--- src/rtl/io_bus_arbiter.sv ---
// Two-master round-robin arbiter sharing one memory-mapped target port between the core (M0) and
// the debug/loader master (M1), with bounded bursts and in-order read-return tracking.
module io_bus_arbiter #(
  parameter int ADDR_W     = 32,
  parameter int DATA_W     = 32,
  parameter int RD_LATENCY = 1,
  parameter int MAX_BURST  = 4
) (
  input  logic                i_clk,
  input  logic                i_reset,
  input  logic                i_m0_req,
  input  logic                i_m0_wren,
  input  logic [ADDR_W-1:0]   i_m0_addr,
  input  logic [DATA_W-1:0]   i_m0_wdata,
  input  logic [DATA_W/8-1:0] i_m0_bmask,
  output logic                o_m0_gnt,
  output logic                o_m0_rvalid,
  output logic [DATA_W-1:0]   o_m0_rdata,
  input  logic                i_m1_req,
  input  logic                i_m1_wren,
  input  logic [ADDR_W-1:0]   i_m1_addr,
  input  logic [DATA_W-1:0]   i_m1_wdata,
  input  logic [DATA_W/8-1:0] i_m1_bmask,
  output logic                o_m1_gnt,
  output logic                o_m1_rvalid,
  output logic [DATA_W-1:0]   o_m1_rdata,
  output logic                o_s_en,
  output logic                o_s_wren,
  output logic [ADDR_W-1:0]   o_s_addr,
  output logic [DATA_W-1:0]   o_s_wdata,
  output logic [DATA_W/8-1:0] o_s_bmask,
  input  logic [DATA_W-1:0]   i_s_rdata
);

  localparam logic [3:0] MAX_CNT = 4'(MAX_BURST);

  logic                  owner_q, owner_d;
  logic [3:0]            burst_cnt_q, burst_cnt_d;
  logic [RD_LATENCY-1:0] rp_vld_q, rp_vld_d;
  logic [RD_LATENCY-1:0] rp_id_q, rp_id_d;

  logic gnt0, gnt1;
  logic xfer, xfer_id, xfer_rd;

  // Grants are suppressed while reset is held so no target access can leak out.
  always_comb begin
    gnt0 = 1'b0;
    gnt1 = 1'b0;
    if (i_reset) begin
      if (i_m0_req && i_m1_req) begin
        if (burst_cnt_q == MAX_CNT) begin
          gnt0 = owner_q;
          gnt1 = ~owner_q;
        end else begin
          gnt0 = ~owner_q;
          gnt1 = owner_q;
        end
      end else begin
        gnt0 = i_m0_req;
        gnt1 = i_m1_req;
      end
    end
  end

  assign xfer    = gnt0 | gnt1;
  assign xfer_id = gnt1;
  assign xfer_rd = (gnt0 & ~i_m0_wren) | (gnt1 & ~i_m1_wren);

  always_comb begin
    owner_d     = owner_q;
    burst_cnt_d = burst_cnt_q;
    if (xfer) begin
      if (xfer_id == owner_q) begin
        burst_cnt_d = (burst_cnt_q == MAX_CNT) ? MAX_CNT : burst_cnt_q + 4'd1;
      end else begin
        owner_d     = xfer_id;
        burst_cnt_d = 4'd1;
      end
    end else begin
      burst_cnt_d = 4'd0;
    end
  end

  // Return pipe shifts every cycle; the last stage lines up with the target's read data.
  always_comb begin
    rp_vld_d = rp_vld_q;
    rp_id_d  = rp_id_q;
    for (int i = RD_LATENCY - 1; i > 0; i--) begin
      rp_vld_d[i] = rp_vld_q[i-1];
      rp_id_d[i]  = rp_id_q[i-1];
    end
    rp_vld_d[0] = xfer_rd;
    rp_id_d[0]  = xfer_id;
  end

  always_ff @(posedge i_clk or negedge i_reset) begin
    if (!i_reset) begin
      owner_q     <= 1'b0;
      burst_cnt_q <= 4'd0;
      rp_vld_q    <= '0;
      rp_id_q     <= '0;
    end else begin
      owner_q     <= owner_d;
      burst_cnt_q <= burst_cnt_d;
      rp_vld_q    <= rp_vld_d;
      rp_id_q     <= rp_id_d;
    end
  end

  assign o_m0_gnt = gnt0;
  assign o_m1_gnt = gnt1;

  assign o_s_en    = xfer;
  assign o_s_wren  = (gnt0 & i_m0_wren) | (gnt1 & i_m1_wren);
  assign o_s_addr  = gnt0 ? i_m0_addr  : (gnt1 ? i_m1_addr  : '0);
  assign o_s_wdata = gnt0 ? i_m0_wdata : (gnt1 ? i_m1_wdata : '0);
  assign o_s_bmask = gnt0 ? i_m0_bmask : (gnt1 ? i_m1_bmask : '0);

  assign o_m0_rvalid = rp_vld_q[RD_LATENCY-1] & ~rp_id_q[RD_LATENCY-1];
  assign o_m1_rvalid = rp_vld_q[RD_LATENCY-1] &  rp_id_q[RD_LATENCY-1];
  assign o_m0_rdata  = o_m0_rvalid ? i_s_rdata : '0;
  assign o_m1_rdata  = o_m1_rvalid ? i_s_rdata : '0;

endmodule
--- config.mk ---
export PLATFORM = asap7
export DESIGN_NAME = io_bus_arbiter
export DESIGN_NICKNAME = d
export VERILOG_FILES = /design/src/rtl/io_bus_arbiter.sv
export SDC_FILE = /design/constraint.sdc
export NUM_CORES = 1
export LEC_CHECK = 0
export BUFFER_PORTS_ARGS = -buffer_cell BUFx4_ASAP7_75t_R
export CAP_MARGIN = 5
export CORE_MARGIN = 1
export CORE_UTILIZATION = 30
export CORNER = TC
export CTS_CLUSTER_DIAMETER = 15
export DETAILED_ROUTE_END_ITERATION = 10
export GPL_ROUTABILITY_DRIVEN = 0
export HOLD_SLACK_MARGIN = 6.0
export PLACE_DENSITY = 0.92
export SETUP_SLACK_MARGIN = 15.0
export SLEW_MARGIN = 20
export SYNTH_ARGS = -nofsm -noshare
export SYNTH_HDL_FRONTEND = slang
export SYNTH_SLANG_ARGS = --single-unit
--- constraint.sdc ---
# times in ps, capacitances in fF
create_clock -name i_clk -period 610 [get_ports i_clk]
set_input_delay 61 -clock i_clk [delete_from_list [all_inputs] [get_ports i_clk]]
set_output_delay 61 -clock i_clk [all_outputs]
set_load 2 [all_outputs]
==> results of run 1 <==
==> logic make-up (layout without fill, tap and decap cells) <==
family | after synthesis | after routing | share of synthesized area (%)
AO/OA/AOI/OAI | 77 | 77 | 37.4
XOR/XNOR | 3 | 3 | 1.97
buffers and inverters | 43 | 326 | 17.5
flip-flops | 7 | 7 | 10.9
other | 1 | 7 | 0.179
AND/OR/NAND/NOR | 87 | 87 | 32.1
==> sequential cells by signal (all words and copies together) (netlist names) <==
signal,cells
owner_q,1
burst_cnt_q,4
rp_vld_q,1
rp_id_q,1
==> routing by layer <==
metal | vias to the layer above | GRT usage [%] | wire, um
M1 | 1454 | - | -
M6 | 0 | 0 | 0
M7 | - | 0 | 0
M5 | 0 | 7.95 | 164
M4 | 196 | 7.98 | 258
M2 | 1899 | 24.6 | 368
M3 | 520 | 24.6 | 617
==> layout by cell type, fill, tap and decap left out <==
| cell | instances |
|---|---|
| TIEHIx1 | 7 |
| XOR2x2 | 2 |
| OR2x4 | 1 |
| NAND2x2 | 1 |
| AO32x1 | 69 |
| BUFx4 | 311 |
| OR2x2 | 1 |
| NOR2x1 | 1 |
| OA211x2 | 3 |
| AND3x1 | 34 |
| BUFx2 | 4 |
| BUFx3 | 2 |
| OR4x1 | 2 |
| OR3x1 | 1 |
| AND2x2 | 38 |
| XNOR2x2 | 1 |
| OAI21x1 | 1 |
| AND4x2 | 1 |
| AND4x1 | 2 |
| OR5x1 | 2 |
| OA221x2 | 1 |
| AO21x1 | 1 |
| NAND2x1 | 3 |
| DFFASRHQNx1 | 7 |
| INVx2 | 1 |
| AO32x2 | 1 |
| AOI211x1 | 1 |
| INVx3 | 1 |
| INVx1 | 7 |
==> power by group through the flow <==
stage | combinational (mW) | sequential (mW) | clock [mW]
6_report | 0.0935 | 0.0117 | 0.0118
5_1_grt | 0.0967 | 0.0117 | 0.0124
4_1_cts | 0.0936 | 0.0116 | 0.0118
3_5_place_dp | 0.0934 | 0.0118 | 0
3_3_place_gp | 0.0922 | 0.0118 | 0
2_1_floorplan | 0.0424 | 0.0114 | 0
==> cell type report <==
class / instances / area [sq um]
Fill cell: 424 / 24.9
Tie cell: 7 / 0.306
Sequential cell: 7 / 2.65
Tap cell: 66 / 1.92
Multi-Input combinational cell: 167 / 17.5
Timing Repair Buffer: 313 / 31.9
Clock buffer: 4 / 0.292
Inverter: 9 / 0.437
==> Yosys cell counts (all sizes together) <==
library cell and n:
AO32 70, AND4 3, OR3 1, XNOR2 1
OR4 2, AND3 34, TIEHI 1, OR5 2
INV 9, XOR2 2, OA211 3, OR2 2
BUF 34, AO21 1, NAND2 4, DFFASRHQN 7
AOI211 1, AND2 38, OA221 1, OAI21 1
NOR2 1
==> critical path: stages (launching register included) <==
cell and delay (ps):
DFFASRHQNx1 85, NAND2x2 19, OR5x1 49, OA211x2 104
AO32x1 62, BUFx4 30
==> how the worst max path moves through the flow <==
stage / end / slack [ps] / cells past startpoint
global placement: o_s_wdata[29] / 167 / 5
floorplan: o_s_wdata[29] / 288 / 6
detailed placement: o_s_wdata[29] / 162 / 5
global route: o_s_wdata[5] / 131 / 5
finish: o_s_wdata[2] / 142 / 5
CTS: o_s_wdata[29] / 148 / 5
==> summary.md, run 1 <==
| Metric | Value |
|---|---|
| Hpwl dp | `1.18 mm` |
| Least-Margin Pin Slew | `230 ps` |
| Fin nets | `682` |
| Worst Skew | `1.92 ps` |
| Worst vdd ir | `0.000643 V` |
| H-tree levels | `1` |
| Vias per cell | `7.10` |
| Worst Hold Class | `input pin to asynchronous set/reset pin` |
| #FFs+latches synth | `7` |
| Final period utilization | `76.7%` |
| Final Core Density | `68.9%` |
| Layout Cells excl Fill | `573` |
| Crit-path max FO | `71` |
| Setup violators final | `0` |
| End of the worst register-to-register path | `rp_vld_q` |
| Post-CTS Setup Inserts | `0` |
| Synth area leaders | `AO32x1 (33%), AND2x2 (14%), AND3x1 (12%)` |
| IO Port Bufs | `311` |
| Post-Syn Instances | `218` |
| Die ar. | `122 sq um` |
| Status | `completed` |
| Post-synth cell types | `29` |
| Sequential power share | `10.0%` |
| Shortest period the worst path allows | `468 ps` |
| IO Pins | `312` |
| Share of the yosys chip area belonging to registers | `10.9%` |
| Drt wl/cell | `2.46 um` |
| First-pass GRT wire length | `2.08 mm` |
| Worst R2R Setup Slack | `275 ps` |
| Initial Util | `30.6%` |
| Worst path required time | `549 ps` |
| CTS clk-pin slew, worst paths | `16 ps` |
| RSZ-0062 raised after global routing | `false` |
| Total gr overflow | `0` |
| Ant. Diodes | `0` |
| Placed Cells | `569` |
| Number of remaining DRC errors | `0` |
| Worst reg2reg path depth | `4` |
| Clock share of power | `10.1%` |
| Hold Slack | `45.2 ps` |
| DRT Pass-1 Iters | `4` |
| Pwr/cell area | `2130 mW/mm^2` |
| Core Region | `79.9 sq um` |
| YS warnings | `1` |
| Clock Path Buffers | `2` |
| Fin area | `55.0 sq um` |
| # Max-Cap Violations | `0` |
| Dominant cell type by area after synthesis | `AO32x1` |
| Final setup margin | `142 ps` |
| Fraction of layout cells with a size suffix above 1 | `72.8%` |
| Post-CTS Hold Buffers | `0` |
| CP Data Arrival Time | `407 ps` |
| Synth top area share | `32.9%` |
| Crit. End Element | `primary output` |
| Vias post-DR | `4069` |
| Die width | `11.0 um` |
| Core Rows | `33` |
| Clock Latency Late Sink | `38 ps` |
| Max_slew headroom | `28.2%` |
| Dpl ws | `162 ps` |
| Hold violation count in the final report | `0` |
| Startpoint types | `flop` |
| Layout area overhead | `125%` |
| Largest net degree at the start of global routing | `85` |
| Comb pwr share | `79.9%` |
| Final setup TNS | `0 ps` |
| Launch point of the critical path | `burst_cnt_q[1]` |
| Vias in the first global route | `3786` |
| Switching share of power | `35.6%` |
| Placed inst area | `54.7 sq um` |
| Fmax | `2140 MHz` |
| Routed Antenna Nets | `0` |
| Power, Total | `0.117 mW` |
| Int Power | `0.0752 mW` |
| Clock tree root driver cell | `BUFx2` |
| Sw Pwr | `0.0416 mW` |
| # clock sinks | `7` |
| Drt initial violations | `149` |
| Reg2reg start | `burst_cnt_q[2]` |
| Syn Area/Cell | `0.112 sq um` |
| Post-Route WL | `1.41 mm` |
| Cell Area, Synth | `24.4 sq um` |
| Static leakage | `64.2 nW` |
| Total CTS buffers | `3` |
| Tot GR Track Use | `13.2%` |
| Slew Limit Fails | `0` |
| Crit Path Category | `flop to primary output` |
| CTS tree | `built` |
| Die height | `11.0 um` |
| PostCTS Resize Cnt | `0` |
No activity file was read; power rests on OpenSTA's default activity.
==> run 2: changes to the inputs <==
--- a/config.mk
+++ b/config.mk
@@ -8,13 +8,13 @@
 export BUFFER_PORTS_ARGS = -buffer_cell BUFx4_ASAP7_75t_R
 export CAP_MARGIN = 5
 export CORE_MARGIN = 1
-export CORE_UTILIZATION = 30
+export CORE_UTILIZATION = 28
 export CORNER = TC
 export CTS_CLUSTER_DIAMETER = 15
 export DETAILED_ROUTE_END_ITERATION = 10
 export GPL_ROUTABILITY_DRIVEN = 0
 export HOLD_SLACK_MARGIN = 6.0
-export PLACE_DENSITY = 0.92
+export PLACE_DENSITY = 0.9
 export SETUP_SLACK_MARGIN = 15.0
 export SLEW_MARGIN = 20
 export SYNTH_ARGS = -nofsm -noshare
==> constraint.sdc (replaced) <==
# times in ps, capacitances in fF
create_clock -name i_clk -period 380 [get_ports i_clk]
set_input_delay 38 -clock i_clk [delete_from_list [all_inputs] [get_ports i_clk]]
set_output_delay 38 -clock i_clk [all_outputs]
set_load 2 [all_outputs]
==> summary.md, run 2 (synthesis results as in run 1) <==
| Metric | Value |
|---|---|
| Worst R2R Setup Slack | `120 ps (-155 ps)` |
| Pwr/cell area | `3490 mW/mm^2 (+64%)` |
| Clock Latency Late Sink | `38 ps (about the same)` |
| Ant. Diodes | `0 (unchanged)` |
| Vias in the first global route | `3754 (-0.85%)` |
| Comb pwr share | `82.2% (+2.3 points)` |
| Worst path required time | `342 ps (-207 ps)` |
| Max FFs per register | `4 (unchanged)` |
| Die width | `11.3 um (+2.9%)` |
| Worst Hold Class | `input pin to flop` |
| Crit Path Category | `flop to primary output` |
| # Max-Cap Violations | `0 (unchanged)` |
| Slew Limit Fails | `0 (unchanged)` |
| Tot GR Track Use | `12.8% (-0.41 points)` |
| Clock tree root driver cell | `BUFx2` |
| Fmax | `2770 MHz` |
| Post-Route WL | `1.50 mm (+6.3%)` |
| Crit-path max FO | `41 (-42%)` |
| Shortest period the worst path allows | `361 ps` |
| Total gr overflow | `0 (unchanged)` |
| Number of remaining DRC errors | `0 (unchanged)` |
| Core Rows | `34 (+3.0%)` |
| Initial Util | `28.7% (-1.9 points)` |
| Largest reg by FF count | `burst_cnt_q` |
| Fin nets | `707 (+3.7%)` |
| Most frequent cells in the layout | `BUFx4 (271), AO32x1 (69), BUFx4f (40)` |
| CP Data Arrival Time | `323 ps (-84 ps)` |
| Hold violation count in the final report | `0 (unchanged)` |
| Post-CTS Hold Buffers | `0 (unchanged)` |
| Largest net degree at the start of global routing | `84 (-1.2%)` |
| Sequential power share | `8.5% (-1.5 points)` |
| Core Region | `85.3 sq um (+6.8%)` |
| Routed Antenna Nets | `0 (unchanged)` |
| Vias per cell | `6.92 (-2.6%)` |
| IO Port Bufs | `311 (unchanged)` |
| Layout area overhead | `141%` |
| Hold Slack | `30.3 ps (-14.9 ps)` |
| Vias post-DR | `4152 (+2.0%)` |
| Die height | `11.3 um (+2.9%)` |
| Setup violators final | `0 (unchanged)` |
| Drt wl/cell | `2.50 um (+1.5%)` |
| Die ar. | `129 sq um (+5.8%)` |
| Worst vdd ir | `0.00109 V (+69%)` |
| Startpoint types | `flop` |
| Switching share of power | `35.2% (-0.40 points)` |
| DRT Pass-1 Iters | `4 (unchanged)` |
| CTS tree | `built` |
| CTS clk-pin slew, worst paths | `17 ps (about the same)` |
| First-pass GRT wire length | `2.06 mm (-0.96%)` |
| Worst Skew | `2.69 ps (+0.772 ps)` |
| Final setup TNS | `0 ps (unchanged)` |
| Crit. End Element | `primary output` |
| Clock Path Buffers | `2 (unchanged)` |
| Total CTS buffers | `3 (unchanged)` |
| Hpwl dp | `1.23 mm (+3.8%)` |
| Least-Margin Pin Slew | `223 ps (-6.81 ps)` |
| Final period utilization | `95.0%` |
| Power, Total | `0.206 mW (+76%)` |
| Drt initial violations | `175 (+17%)` |
| Layout Cells excl Fill | `600 (+4.7%)` |
| RSZ-0062 raised after global routing | `true` |
| Placed Cells | `577 (+1.4%)` |
| Static leakage | `70.7 nW (+10%)` |
| H-tree levels | `1 (unchanged)` |
| Sw Pwr | `0.0724 mW (+74%)` |
| Int Power | `0.133 mW (+77%)` |
| Status | `completed` |
| Clock share of power | `9.4% (-0.7 points)` |
| Max_slew headroom | `30.3% (+2.1 points)` |
| Commonest non-fill, non-tap cell in the layout | `BUFx4` |
| IO Pins | `312 (unchanged)` |
| Fraction of layout cells with a size suffix above 1 | `74.1% (+1.3 points)` |
| # clock sinks | `7 (unchanged)` |
[run 2: layout make-up]
| type | count | area, sq um |
|---|---|---|
| timing repair buffer | 338 | 35.8 |
| fill | 448 | 26.3 |
| multi-input combinational | 167 | 17.5 |
| sequential | 7 | 2.65 |
| tap | 68 | 1.98 |
| inverter | 9 | 0.437 |
| tie | 7 | 0.306 |
| clock buffer | 4 | 0.292 |
[run 2: stage by stage]
| step | cell area, sq um | worst slack (ps) | utilization, % |
|---|---|---|---|
| 4_1_cts | 56.5 | 18.0 | 66.2 |
| 2_1_floorplan | 24.7 | 81.3 | - |
| 3_3_place_gp | 55.4 | 36.0 | 65.0 |
| 3_5_place_dp | 55.4 | 31.4 | 65.0 |
| 6_report | 59.0 | 18.9 | 69.2 |
| 5_1_grt | 59.0 | 11.3 | 69.2 |
[run 2: worst max-delay path, cell delays in order (launching register included)]
cell and delay [ps]:
DFFASRHQNx1 66, BUFx3 27, OR5x1 43, OA211x2 44, BUFx12f 24, AO32x1 39, BUFx4 29
[run 2: power by group through the flow]
stage / Combinational, mW / Sequential (mW) / Clock, mW
after detailed placement: 0.152 / 0.0184 / 0
final: 0.169 / 0.0174 / 0.0193
after CTS: 0.157 / 0.0173 / 0.0194
after global routing: 0.175 / 0.0175 / 0.0202
after floorplan: 0.0680 / 0.0183 / 0
after global placement: 0.151 / 0.0183 / 0
[run 2: layer usage]
layer | vias up | wire [um] | GRT usage (%)
M1 | 1504 | - | -
M3 | 485 | 634 | 23.1
M5 | 0 | 182 | 8.16
M7 | - | 0 | 0
M6 | 0 | 0 | 0
M2 | 1969 | 403 | 23.5
M4 | 194 | 278 | 8.74
[run 2: repair_timing]
item,4_1_cts,5_1_grt
pin swaps,1,35
setup buffers,7,8
gates resized for setup,5,52
setup endpoints to repair,70,70
gates cloned,0,4
[run 2: final timing paths]
| check | from | end | depth (start not counted) |
|---|---|---|---|
| worst max-delay path | owner_q | o_s_wdata[3] | 6 |
| worst min-delay path | i_m1_wren | rp_vld_q | 3 |
| worst max register to register | burst_cnt_q[1] | rp_vld_q | 5 |
| worst min register to register | burst_cnt_q[1] | burst_cnt_q[2] | 3 |
| max in group asynchronous | i_reset | burst_cnt_q[0] | 2 |
| min in group asynchronous | i_reset | burst_cnt_q[3] | 2 |
